**src/rtl/axi_lite_ctrl_regs.sv**
```systemverilog
// AXI4-Lite control/status register file for the accelerator's main control FSM.
// Optional macro CTRL_IRQ_EN adds the IRQ_MASK register at 0x14 and the irq output.
module axi_lite_ctrl_regs #(
    parameter int ADDR_W = 5
) (
    input  logic              sclk,
    input  logic              s_rst_n,
    input  logic [ADDR_W-1:0] s_axi_awaddr,
    input  logic              s_axi_awvalid,
    output logic              s_axi_awready,
    input  logic [31:0]       s_axi_wdata,
    input  logic [3:0]        s_axi_wstrb,
    input  logic              s_axi_wvalid,
    output logic              s_axi_wready,
    output logic [1:0]        s_axi_bresp,
    output logic              s_axi_bvalid,
    input  logic              s_axi_bready,
    input  logic [ADDR_W-1:0] s_axi_araddr,
    input  logic              s_axi_arvalid,
    output logic              s_axi_arready,
    output logic [31:0]       s_axi_rdata,
    output logic [1:0]        s_axi_rresp,
    output logic              s_axi_rvalid,
    input  logic              s_axi_rready,
    output logic [31:0]       slave_lite_reg0,
    output logic [31:0]       slave_lite_reg1,
    output logic [31:0]       slave_lite_reg2,
    output logic [31:0]       slave_lite_reg3,
    input  logic              task_finish,
    input  logic [5:0]        state
`ifdef CTRL_IRQ_EN
    ,
    output logic              irq
`endif
);

    localparam logic [1:0] RESP_OKAY   = 2'b00;
    localparam logic [1:0] RESP_SLVERR = 2'b10;

    // Handshake: a transfer happens on a rising edge where valid and ready are both 1;
    // the source holds valid and payload stable until then, ready never waits on valid.

    logic [31:0] regs [4];
    logic        aw_held;
    logic        w_held;
    logic [2:0]  aw_idx;
    logic [31:0] w_data;
    logic [3:0]  w_strb;
    logic        done;
    logic        tf_q;
    logic        tf_rise;
    logic        wr_fire;
    logic        wr_ok;
    logic        host_byte0_reg0;
    logic [31:0] status;
    logic [31:0] rd_data;
    logic [1:0]  rd_resp;
    logic        unused_addr_bits;
`ifdef CTRL_IRQ_EN
    logic        irq_mask;
`endif

    assign unused_addr_bits = ^{s_axi_awaddr[1:0], s_axi_araddr[1:0]};

    assign slave_lite_reg0 = regs[0];
    assign slave_lite_reg1 = regs[1];
    assign slave_lite_reg2 = regs[2];
    assign slave_lite_reg3 = regs[3];

    assign tf_rise         = task_finish & ~tf_q;
    assign wr_fire         = aw_held & w_held & ~s_axi_bvalid;
    assign host_byte0_reg0 = wr_fire && (aw_idx == 3'd0) && w_strb[0];
    assign status          = {18'b0, state, 6'b0, done, ~state[0]};

    always_comb begin
        wr_ok = 1'b0;
        case (aw_idx)
            3'd0, 3'd1, 3'd2, 3'd3, 3'd4: wr_ok = 1'b1;
`ifdef CTRL_IRQ_EN
            3'd5:                         wr_ok = 1'b1;
`endif
            default:                      wr_ok = 1'b0;
        endcase
    end

    always_comb begin
        rd_data = 32'h0;
        rd_resp = RESP_OKAY;
        case (s_axi_araddr[4:2])
            3'd0:    rd_data = regs[0];
            3'd1:    rd_data = regs[1];
            3'd2:    rd_data = regs[2];
            3'd3:    rd_data = regs[3];
            3'd4:    rd_data = status;
`ifdef CTRL_IRQ_EN
            3'd5:    rd_data = {31'b0, irq_mask};
`endif
            default: rd_resp = RESP_SLVERR;
        endcase
    end

    always_ff @(posedge sclk or negedge s_rst_n) begin
        if (!s_rst_n) begin
            s_axi_awready <= 1'b0;
            s_axi_wready  <= 1'b0;
            s_axi_bvalid  <= 1'b0;
            s_axi_bresp   <= RESP_OKAY;
            aw_held       <= 1'b0;
            w_held        <= 1'b0;
            aw_idx        <= 3'd0;
            w_data        <= 32'h0;
            w_strb        <= 4'h0;
        end else if (s_axi_bvalid && s_axi_bready) begin
            s_axi_bvalid  <= 1'b0;
            aw_held       <= 1'b0;
            w_held        <= 1'b0;
            s_axi_awready <= 1'b1;
            s_axi_wready  <= 1'b1;
        end else begin
            if (s_axi_awvalid && s_axi_awready) begin
                aw_held       <= 1'b1;
                aw_idx        <= s_axi_awaddr[4:2];
                s_axi_awready <= 1'b0;
            end else if (!aw_held) begin
                s_axi_awready <= 1'b1;
            end
            if (s_axi_wvalid && s_axi_wready) begin
                w_held       <= 1'b1;
                w_data       <= s_axi_wdata;
                w_strb       <= s_axi_wstrb;
                s_axi_wready <= 1'b0;
            end else if (!w_held) begin
                s_axi_wready <= 1'b1;
            end
            if (wr_fire) begin
                s_axi_bvalid <= 1'b1;
                s_axi_bresp  <= wr_ok ? RESP_OKAY : RESP_SLVERR;
            end
        end
    end

    // Auto-clear of the start bits yields to a host write of byte 0 on the same edge.
    always_ff @(posedge sclk or negedge s_rst_n) begin
        if (!s_rst_n) begin
            for (int i = 0; i < 4; i++) regs[i] <= 32'h0;
            tf_q <= 1'b0;
            done <= 1'b0;
        end else begin
            tf_q <= task_finish;
            for (int i = 0; i < 4; i++) begin
                if (wr_fire && (aw_idx == 3'(i))) begin
                    for (int b = 0; b < 4; b++) begin
                        if (w_strb[b]) regs[i][8*b +: 8] <= w_data[8*b +: 8];
                    end
                end
            end
            if (tf_rise && !host_byte0_reg0) regs[0][3:0] <= 4'h0;
            if (tf_rise) begin
                done <= 1'b1;
            end else if (wr_fire && (aw_idx == 3'd4) && w_strb[0] && w_data[1]) begin
                done <= 1'b0;
            end
        end
    end

    always_ff @(posedge sclk or negedge s_rst_n) begin
        if (!s_rst_n) begin
            s_axi_arready <= 1'b0;
            s_axi_rvalid  <= 1'b0;
            s_axi_rdata   <= 32'h0;
            s_axi_rresp   <= RESP_OKAY;
        end else if (s_axi_arvalid && s_axi_arready) begin
            s_axi_rvalid  <= 1'b1;
            s_axi_rdata   <= rd_data;
            s_axi_rresp   <= rd_resp;
            s_axi_arready <= 1'b0;
        end else if (s_axi_rvalid && s_axi_rready) begin
            s_axi_rvalid  <= 1'b0;
            s_axi_arready <= 1'b1;
        end else if (!s_axi_rvalid) begin
            s_axi_arready <= 1'b1;
        end
    end

`ifdef CTRL_IRQ_EN
    always_ff @(posedge sclk or negedge s_rst_n) begin
        if (!s_rst_n) begin
            irq_mask <= 1'b0;
            irq      <= 1'b0;
        end else begin
            if (wr_fire && (aw_idx == 3'd5) && w_strb[0]) irq_mask <= w_data[0];
            irq <= done & irq_mask;
        end
    end
`endif

endmodule

```
**config.mk**
```make
export PLATFORM = asap7
export DESIGN_NAME = axi_lite_ctrl_regs
export DESIGN_NICKNAME = d
export VERILOG_FILES = /design/src/rtl/axi_lite_ctrl_regs.sv
export SDC_FILE = /design/constraint.sdc
export NUM_CORES = 1
export LEC_CHECK = 0
export BUFFER_PORTS_ARGS = -buffer_cell BUFx2_ASAP7_75t_R
export CORE_ASPECT_RATIO = 0.9
export CORE_UTILIZATION = 55
export CORNER = BC
export DETAILED_ROUTE_END_ITERATION = 8
export PLACE_DENSITY = 0.8
export SKIP_LAST_GASP = 1
export SLEW_MARGIN = 0
export SYNTH_ARGS = -nofsm -noshare
export SYNTH_HDL_FRONTEND = slang
export SYNTH_SLANG_ARGS = --single-unit
```
**constraint.sdc**
```tcl
# times in ps, capacitances in fF
create_clock -name sclk -period 260 [get_ports sclk]
set_input_delay 26 -clock sclk [delete_from_list [all_inputs] [get_ports sclk]]
set_output_delay 26 -clock sclk [all_outputs]
set_load 10 [all_outputs]
```
== Yosys cells after proc, flatten, opt, wreduce, memory -nomap -nowiden ==
Index checks and enable logic that the tools add are counted.

* Register bits: 212
* Logic and storage cells: 122
* Input bits: 60

* Muxes and demuxes: 26
* Reduce and logical (&&, ||, !) cells: 46
* Equality and inequality tests: 11
* Bitwise operators: 7

{| class="wikitable"
|+ Operators with widths
! kind !! number
|-
| $pmux 32 s5 || 1
|-
| $reduce_and 2->1 || 20
|-
| $mux 1 || 20
|-
| $logic_and 1x1->1 || 14
|-
| $reduce_bool 2->1 || 7
|-
| $eq 3x2->1 const B || 4
|-
| $mux 4 || 3
|-
| $reduce_or 5->1 || 2
|-
| $ne 3x1->1 const B || 3
|-
| $eq 3x1->1 const B || 2
|-
| $eq 3x3->1 const B || 2
|-
| $logic_not 3->1 || 2
|-
| $mux 2 || 2
|-
| $not 1->1 || 4
|-
| $and 1x1->1 || 3
|-
| $logic_not 1->1 || 1
|}

== Longest topological paths before layout ==
Gate-level depths: netlist (run 1).

* Depth in word-level cells: 8
* Depth in mapped cells: 7
* Gate-level depth less buffers: 4

== Worst setup path after synthesis (run 1) ==
Ideal clock, no wire load.

* Kind: reg-to-reg
* Start point: reg s_axi_wready
* End point: reg w_data[27]
* Path buffers: 2
* Data required time: 245.2 ps
* Arrival time: 182.9 ps
* Slack: 62.4 ps
* Cell stages (with the launch flop): 7
* Cells stage by stage: DFFASRHQNx1 -> INVx1 -> OA211x2 -> BUFx3 -> BUFx2 -> NOR2x1 -> AO21x1

* Word-level cells in the longest chain between the ends: 2

{| class="wikitable"
|+ Ends and longest elaborated chain
! element !! line !! RTL
|-
| start: declaration || 14 || <nowiki>output logic s_axi_wready,</nowiki>
|-
| start signal: assignment || 105 || <nowiki>s_axi_wready <= 1'b0;</nowiki>
|-
| start signal: assignment || 118 || <nowiki>s_axi_wready <= 1'b1;</nowiki>
|-
| start signal: assignment || 131 || <nowiki>s_axi_wready <= 1'b0;</nowiki>
|-
| $logic_and 1x1->1 || 127 || <nowiki>if (s_axi_wvalid && s_axi_wready) begin</nowiki>
|-
| $reduce_and 2->1 (no source line) || -- ||
|-
| end signal: assignment || 129 || <nowiki>w_data <= s_axi_wdata;</nowiki>
|-
| end: declaration || 47 || <nowiki>logic [31:0] w_data;</nowiki>
|}

Every way passes these cells.
A chain may end at the register's enable or synchronous reset.

== Worst setup path after layout (run 1) ==
* Start point: reg s_axi_bvalid
* End point: reg w_data[4]

* Word-level cells in the longest chain between the ends: 3

{| class="wikitable"
|+ Ends and longest elaborated chain
! element !! line !! RTL
|-
| start: declaration || 16 || <nowiki>output logic s_axi_bvalid,</nowiki>
|-
| start signal: assignment || 106 || <nowiki>s_axi_bvalid <= 1'b0;</nowiki>
|-
| start signal: assignment || 114 || <nowiki>s_axi_bvalid <= 1'b0;</nowiki>
|-
| start signal: assignment || 136 || <nowiki>s_axi_bvalid <= 1'b1;</nowiki>
|-
| $logic_and 1x1->1 || 113 || <nowiki>end else if (s_axi_bvalid && s_axi_bready) begin</nowiki>
|-
| $not 1->1 (no source line) || -- ||
|-
| $reduce_and 2->1 (no source line) || -- ||
|}

Every way passes these cells.

==> run metrics, run 1 <==
total gr overflow=0; Max clock buf depth=3; die width=about 20 microns; fin nets=roughly 1,700; drc violations=0; asr flop ratio synth=1.000; die area=around 360 sq um; post-layout minimum cycle time=about 230 ps; Setup Fix Bufs, Post-CTS=0; PD cells=approximately 38,000 nW/um^2; clock sink count=between 200 and 250; top_reg_cell synth=DFFASRHQNx1; HPWL Detailed=2946 microns; row count=58; Die Y=approximately 18 microns; Hold Buf Count CTS=154; Clk pwr share=0.128; Slowest Stage Delay on Critical Path=68 ps; RSZ-0062 raised after global routing=false; TritonCTS clock tree=built; Fin. Hold Viols=0; number of synthesized register bits=210; HP Class=input pin to async pin; Most Frequent Cell on Critical Path=BUFx3; crit share post-route=0.8812; largest net degree at the start of global routing=50; CP max FO=36; Max Freq=approximately 4400 MHz; drt total wl=4117 microns; Initial Utilization=0.5641; status=finished clean; M4 routed WL=between 700 and 800 microns; share of cells above drive strength 1=0.3400; ant diodes=0; PostCTS Resize Cnt=0; synthesized area=~160 sq um; final setup violating endpoints=0; IO buf count=approximately 220; setup TNS=0 ps; max cap viols=0; gpl congestion=0.5917; Root Buffer=BUFx4; Final Core Density=0.7133; M3 routed WL=between 1500 and 2000 microns; relative slew slack=0.5375; synth warn=1; syn avg cell area=~0.15 sq um; startpoint types=flop; Area Growth Syn to Fin=26.44%; DR vias=~13,000; Combinational Power Share=0.524; first-pass detailed-route iteration total=4; Int Pwr=between 3 and 4 mW; Tightest Pin Transition=between 100 and 150 ps; Seq pwr share=0.347; aggregate global-route resource usage=0.1373; drt via density=7.347; fillers=around 1,400; crit path max-delay cell type=DFFASRHQNx1; Setup Skew=~5 ps; CP Data Required Time=between 300 and 400 ps; post-route insts no fill=~1,800; R2R Setup Slk=between 30 and 40 ps; CORE AREA=between 200 and 300 sq um; placed insts=about 1,600; H-Tree Depth=1; Clk Latency, worst-skew pair=approximately 72 ps; DR WL/cell=about 2.3 microns; Syn Inst Count=roughly 1,100; Sw Ratio=0.4998; Psw=3.778 mW; Hold Slack=about 2.2 ps; Tot Pwr=roughly 7.6 mW; unique cell type count in the Yosys netlist=37; Max Slew Vio Count=0; Worst VDD drop=about 19,000 uV; crit path buf inv count=3; Reg clk slew, reported paths=between 10 and 15 ps; vias in the first global route=11,310; Setup CP Type=flop to flop; nature of the critical path endpoint=flop; first-pass GRT wire length=roughly 6000 microns; crit-path leading delay family=buffers and inverters; arrival time worst endpoint=~290 ps; wl on M2=roughly 1300 microns; Num CTS Buffers=24; antenna-violating nets left=0; Pleak=86.35 nW; crit-path cells=BUFx3 -> OA211x2 -> BUFx3 -> NOR2x1 -> AO21x1 -> BUFx2; Top-Level Pins=around 230; Seq/Total Area, Yosys=0.5088; DRT iter0 DRCs=around 300
[cells in the mapped netlist, types with 2 or more instances]
cell type      n  area (sq um)
OA22x2         3        0.4374
AND5x1         2        0.2333
AND2x2        28         2.449
AND5x2         3        0.8748
AND3x1         8        0.6998
AND4x1        64         6.532
NOR3x1         3        0.4811
OA211x2       18         2.100
BUFx3         13         1.137
OR5x1         11         1.283
INVx1        181         7.917
BUFx6f        12         1.750
AO21x1       102         8.923
AOI21x1      103         12.01
NOR2x1        52         4.549
OAI21x1       14         1.633
OA21x2        53         5.409
OR3x1         14         1.225
BUFx4f         3        0.3499
DFFASRHQNx1  210         79.61
BUFx2         51         3.718
AOI22x1        8         1.166
NAND2x1       44         3.849
OAI22x1       33         4.811
OR4x1         17         1.735
AO32x1         2        0.2333
INVx2          2        0.1166
[power groups by stage]
stage	Clock, mW	Sequential [mW]	Combinational [mW]
after detailed placement	0	2.63	3.77
after CTS	0.967	2.61	3.95
final	0.971	2.63	3.96
after floorplan	0	2.47	3.15
after global routing	1.00	2.65	4.07
after global placement	0	2.62	3.74
[through the flow]
| stage | area (sq um) | setup WS (ps) |
|---|---|---|
| CTS | 197.8 | 35.18 |
| finish | 197.9 | 30.88 |
| global placement | 180.7 | 42.40 |
| global route | 197.9 | 24.57 |
| detailed placement | 180.7 | 38.76 |
| floorplan | 165.7 | 62.39 |
[placed cells by master (no fill, tap or decap), types with 17 or more instances in the layout]
master       netlist  layout
AND2x2            28      28
AND4x1            64      64
AO21x1           102     102
AOI21x1          103     103
BUFx2             51     387
BUFx3             13      19
BUFx8              0      27
DFFASRHQNx1      210     210
INVx1            181     181
NAND2x1           44      44
NOR2x1            52      52
OA211x2           18      18
OA21x2            53      53
OAI22x1           33      33
OR4x1             17      17
TIEHIx1            1     210
[layout make-up]
cell class | instances | area, sq um | area share
repair buffers | 403 | 30.20 | 0.1526
multi-input cells | 588 | 61.38 | 0.3102
tie cells | 212 | 9.273 | 0.04687
inverters | 184 | 8.179 | 0.04134
clock buffers | 41 | 5.832 | 0.02948
flip-flops and latches | 210 | 79.61 | 0.4024
well taps | 116 | 3.383 | 0.01710
[flip-flops by register name, indices dropped and copies added, names as in the netlist]
signal and count:
slave_lite_reg3 32, s_axi_arready 1, s_axi_bresp 1, s_axi_rdata 32, s_axi_rvalid 1, w_data 32, slave_lite_reg2 32, w_strb 4
aw_idx 3, s_axi_wready 1, slave_lite_reg1 32, tf_q 1, s_axi_rresp 1, s_axi_awready 1, done 1, slave_lite_reg0 32
s_axi_bvalid 1, aw_held 1, w_held 1
[kinds of logic after synthesis]
family                 Yosys count  synth area share
DFF                            210            0.5088
buffers and inverters          264           0.09840
AOI/OAI and AO/OA              337            0.2356
other                            2         0.0005591
and+or+nand+nor                251            0.1567
[metal layers]
metal,vias up,track usage,share of wire
M1,4490,-,-
M6,0,0,0
M4,171,0.04441,0.17
M7,-,0,0
M2,6865,0.3400,0.32
M3,1360,0.2674,0.47
M5,0,0.02708,0.034
[worst paths after layout]
| kind | startpoint | depth (start not counted) | to |
|---|---|---|---|
| max reg2reg | s_axi_bvalid | 6 | w_data[4] |
| min | s_rst_n | 4 | s_axi_rdata[3] |
| max | s_axi_bvalid | 6 | w_data[4] |
| min reg2reg | s_axi_rdata[9] | 1 | s_axi_rdata[9] |
| min in group sclk | s_axi_wdata[25] | 5 | w_data[25] |
| max in group asynchronous | s_rst_n | 4 | s_axi_rdata[11] |
[tightest hold or removal path: stages]
cell and delay, ps:
BUFx2 10, BUFx2 11, BUFx4 21, BUFx6f 25
No activity file was read; power rests on OpenSTA's default activity.
==> run 2, diff against run 1 <==
--- a/config.mk
+++ b/config.mk
@@ -6,7 +6,7 @@
 export NUM_CORES = 1
 export LEC_CHECK = 0
 export BUFFER_PORTS_ARGS = -buffer_cell BUFx2_ASAP7_75t_R
-export CORE_ASPECT_RATIO = 0.9
+export CORE_ASPECT_RATIO = 1.5
 export CORE_UTILIZATION = 55
 export CORNER = BC
 export DETAILED_ROUTE_END_ITERATION = 8
==> run 2 against run 1 <==
Effect of this change:
- design area increased by 0.55%
- power decreased by 1.1%
- routed wire length increased by 0.66%
- clock power decreased by 6.0%
- maximum frequency increased by 2.6%
- hold slack improved by 1.4 ps
- combinational power about the same
- critical path depth decreased by 1
- sequential power decreased by 2%
- cell count increased by 2.1%
- worst setup slack improved by 5.9 ps
==> run metrics, run 2 (same netlist as run 1, synthesis figures left out) <==
fillers=1,532; Hold Buf Count CTS=157; Clk Latency, worst-skew pair=around 70 ps; share of cells above drive strength 1=0.3405; final setup violating endpoints=0; Num CTS Buffers=22; Fin. Hold Viols=0; CORE AREA=between 200 and 300 sq um; row count=between 70 and 80; Pleak=between 80 and 90 nW; post-layout minimum cycle time=about 220 ps; die area=~360 sq um; fin nets=1,687; IO buf count=222; Area after DPL=182.1 sq um; ant diodes=0; Initial Utilization=0.5559; first-pass detailed-route iteration total=3; setup TNS=0 ps; most frequent cells in the layout=387 x BUFx2, 210 x DFFASRHQNx1, 210 x TIEHIx1; drt total wl=approximately 4100 microns; DR vias=roughly 13,000; CP max FO=24; drt via density=about 7.0; antenna-violating nets left=0; drc violations=0; Top-Level Pins=roughly 230; Tot Pwr=about 7.5 mW; Max clock buf depth=3; total gr overflow=0; Die Y=~23 microns; DR WL/cell=about 2.3 microns; worst slack at placement=between 40 and 50 ps; DRT iter0 DRCs=approximately 360; largest net degree at the start of global routing=43; Top Metal Used=M5; Tightest Pin Transition=between 150 and 200 ps; PD cells=around 38,000 nW/um^2; Worst VDD drop=roughly 14,000 uV; nature of the critical path endpoint=flop; RSZ-0062 raised after global routing=false; HP Class=input pin to flop; fin area=198.9 sq um; HPWL Detailed=2957 microns; H-Tree Depth=1; PostCTS Resize Cnt=0; M3 routed WL=around 2100 microns; Max Slew Vio Count=0; Root Buffer=BUFx4; gpl congestion=~0.6; Hold Slack=between 3 and 4 ps; startpoint types=flop; Max Freq=4480 MHz; die width=15.77 microns; Setup Fix Bufs, Post-CTS=0; arrival time worst endpoint=about 280 ps; TritonCTS clock tree=built; Reg clk slew, reported paths=13 ps; wl on M2=about 1200 microns; max cap viols=0; crit share post-route=0.8585; first-pass GRT wire length=~6300 microns; CP Data Required Time=between 300 and 400 ps; Setup Skew=4.293 ps; commonest non-fill, non-tap cell in the layout=BUFx2; Setup CP Type=flop to flop; status=finished clean; Area Growth Syn to Fin=27.13%; vias in the first global route=around 12,000; clock sink count=210; M4 routed WL=600 microns; relative slew slack=0.5024; aggregate global-route resource usage=0.1384; setup slack after layout=between 30 and 40 ps
==> run 2: cell types whose count changed in the layout (fill, tap and decap cells not counted) <==
cell	change
BUFx6f	+2
BUFx8	-2
BUFx3	+1
==> run 2: final cells by class <==
type / instances / area [sq um] / share of cell area
clock buffers: 36 / 5.263 / 0.02646
inverters: 184 / 8.179 / 0.04112
multi-input cells: 588 / 61.38 / 0.3086
flip-flops and latches: 210 / 79.61 / 0.4002
well taps: 152 / 4.432 / 0.02228
tie cells: 212 / 9.273 / 0.04661
repair buffers: 409 / 30.79 / 0.1548
==> run 2: per-stage QoR <==
step                utilization  std cells
floorplan                     -       1274
global placement         0.6472       1597
detailed placement       0.6472       1597
CTS                      0.7065       1790
global route             0.7068       1791
finish                   0.7068       1791
==> run 2: path summary, 6_finish.rpt <==
kind	from	to	slack, ps	cells after the start
worst max-delay path	aw_idx[1]	slave_lite_reg0[0]	37	5
worst min-delay path	s_axi_wdata[24]	w_data[24]	4	5
worst max register to register	aw_idx[1]	slave_lite_reg0[0]	37	5
worst min register to register	s_axi_rdata[8]	s_axi_rdata[8]	39	1
max in group asynchronous	s_rst_n	slave_lite_reg1[8]	166	6
min in group asynchronous	s_rst_n	slave_lite_reg1[13]	11	5
==> run 2: layer usage <==
metal / GRT usage / vias up
M1: - / 4495
M2: 0.3068 / 6779
M3: 0.3012 / 1146
M4: 0.03126 / 172
M5: 0.03678 / 0
M6: 0 / 0
M7: 0 / -
==> run 2: critical path: stages (launching register included) <==
cell and delay (ps):
DFFASRHQNx1 66, NAND2x1 21, OR5x1 23, BUFx3 29, NOR2x1 43, OAI21x1 19
==> run 2: report_power, final <==
part           leakage, nW  internal (mW)  switching, mW
clock                 4.38          0.499          0.415
combinational         58.1           1.31           2.66
sequential            23.8           1.93          0.665
total                 86.3           3.74           3.74
==> run 3, diff against run 2 <==
--- a/config.mk
+++ b/config.mk
@@ -6,11 +6,13 @@
 export NUM_CORES = 1
 export LEC_CHECK = 0
 export BUFFER_PORTS_ARGS = -buffer_cell BUFx2_ASAP7_75t_R
+export CELL_PAD_IN_SITES_DETAIL_PLACEMENT = 0
+export CELL_PAD_IN_SITES_GLOBAL_PLACEMENT = 2
 export CORE_ASPECT_RATIO = 1.5
-export CORE_UTILIZATION = 55
+export CORE_UTILIZATION = 41
 export CORNER = BC
 export DETAILED_ROUTE_END_ITERATION = 8
-export PLACE_DENSITY = 0.8
+export PLACE_DENSITY_LB_ADDON = 0.1
 export SKIP_LAST_GASP = 1
 export SLEW_MARGIN = 0
 export SYNTH_ARGS = -nofsm -noshare
==> run 3 against run 2 <==
Effect of this change:
- count of clock-buffer cells in the layout decreased by 16
- via count is 1.8% lower
- register-to-register slack got worse by 8 ps
- hold slack lost 1.9 ps
- first-iteration DRC count is 31% lower
- maximum frequency fell by 3.5%
==> run metrics, run 3 (same netlist as run 1, synthesis figures left out) <==
Fin. Hold Viols=0; startpoint types=flop; Hold Path Depth=3; drc violations=0; arrival time worst endpoint=276 ps; IO buf count=~220; gpl congestion=roughly 0.56; H-Tree Depth=1; drt total wl=between 4000 and 5000 microns; Die Y=around 26 microns; placed insts=roughly 1,600; M3 routed WL=about 2400 microns; worst hold start=s_axi_araddr[4]; Setup Fix Bufs, Post-CTS=0; Area Growth Syn to Fin=27.47%; Setup CP Type=flop to flop; crit share post-route=0.8899; post-layout minimum cycle time=between 200 and 250 ps; R2R Setup Slk=between 20 and 30 ps; first-pass detailed-route iteration total=4; largest net degree at the start of global routing=47; Clk Latency, worst-skew pair=~64 ps; Tot Pwr=7.559 mW; max cap viols=0; share of cells above drive strength 1=0.3319; Setup Skew=6.117 ps; aggregate global-route resource usage=0.1154; Max Freq=4322 MHz; HPWL Detailed=~3200 microns; commonest non-fill, non-tap cell in the layout=BUFx2; Initial Utilization=0.4148; Max Slew Vio Count=0; DR WL/cell=about 2.5 microns; worst-case hold path end point=s_axi_rdata[9]; Reg clk slew, reported paths=19 ps; Tightest Pin Transition=135.4 ps; Top-Level Pins=roughly 230; status=finished clean; Max clock buf depth=3; post-route insts no fill=around 1,800; wl on M2=between 1500 and 2000 microns; CP Data Required Time=~300 ps; CORE AREA=approximately 380 sq um; TritonCTS clock tree=built; vias in the first global route=roughly 11,000; Final Core Density=0.5288; clock sink count=210; ant diodes=0; first-pass GRT wire length=between 6000 and 7000 microns; R2R depth=5; nature of the critical path endpoint=flop; reg2reg start=aw_idx[0]; antenna-violating nets left=0; total gr overflow=0; setup TNS=0 ps; CP max FO=20; most frequent cells in the layout=366 x BUFx2, 210 x DFFASRHQNx1, 210 x TIEHIx1; relative slew slack=0.5769; fin nets=1,671; Worst VDD drop=roughly 14,000 uV; Root Buffer=BUFx8; row count=about 90; Num CTS Buffers=13; die width=between 15 and 20 microns; DRT iter0 DRCs=244; HP Class=input pin to flop; Pleak=a little under 90 nW; PD cells=~38,000 nW/um^2; M4 routed WL=roughly 390 microns; drt via density=just under 7; final setup violating endpoints=0; r2r endpoint=slave_lite_reg0[3]; RSZ-0062 raised after global routing=false; DR vias=approximately 12,000; die area=roughly 470 sq um
-- run 3: area by class of cell --
| cell class | count | area, sq um |
|---|---|---|
| Clock buffer | 20 | 4.928 |
| Clock inverter | 2 | 0.5540 |
| Inverter | 184 | 8.179 |
| Timing Repair Buffer | 402 | 30.40 |
| Multi-Input combinational cell | 588 | 61.38 |
| Tie cell | 212 | 9.273 |
| Fill cell | 2223 | 177.8 |
| Tap cell | 176 | 5.132 |
| Sequential cell | 210 | 79.61 |
-- run 3: worst max path at each step --
stage	endpoint	depth (start not counted)	startpoint
6_report	slave_lite_reg0[3]	5	aw_idx[0]
2_1_floorplan	w_data[27]	6	s_axi_wready
3_3_place_gp	slave_lite_reg0[2]	5	aw_idx[0]
4_1_cts	slave_lite_reg0[2]	5	aw_idx[0]
5_1_grt	slave_lite_reg0[28]	5	aw_idx[0]
3_5_place_dp	slave_lite_reg0[31]	5	aw_idx[0]
-- run 3: worst max-delay path, stage by stage, from the launching register on --
cell         delay [ps]
DFFASRHQNx1          71
NAND2x1              26
OR5x1                24
BUFx3                28
NOR2x1               41
OAI21x1              18
-- run 3: repair_timing --
| action | in CTS | in global routing |
|---|---|---|
| hold endpoints to repair | 104 | 2 |
| resized for setup | 0 | 0 |
| hold buffers | 141 | 2 |
-- run 3: stage by stage --
| step | hold WS [ps] | setup slack, ps | cell area, sq um |
|---|---|---|---|
| finish | 1.809 | 28.64 | 199.5 |
| global placement | 32.56 | 36.32 | 183.5 |
| floorplan | 9.097 | 62.39 | 165.7 |
| CTS | 0.3298 | 28.51 | 199.3 |
| detailed placement | 32.91 | 34.47 | 183.5 |
| global route | 0.4974 | 20.68 | 199.5 |
-- run 3: where the power goes --
group          switching [mW]  total, mW  internal (mW)
logic                    2.64       3.95           1.31
registers               0.683       2.60           1.92
clock network           0.465       1.00          0.538
-- run 3: per-layer routing --
metal / part of all wire / vias to the layer above / GRT usage
M7: 0 / - / 0
M2: 0.36 / 7097 / 0.2545
M3: 0.54 / 701 / 0.2610
M5: 0.020 / 0 / 0.01798
M4: 0.086 / 110 / 0.02302
M1: - / 4458 / -
M6: 0 / 0 / 0
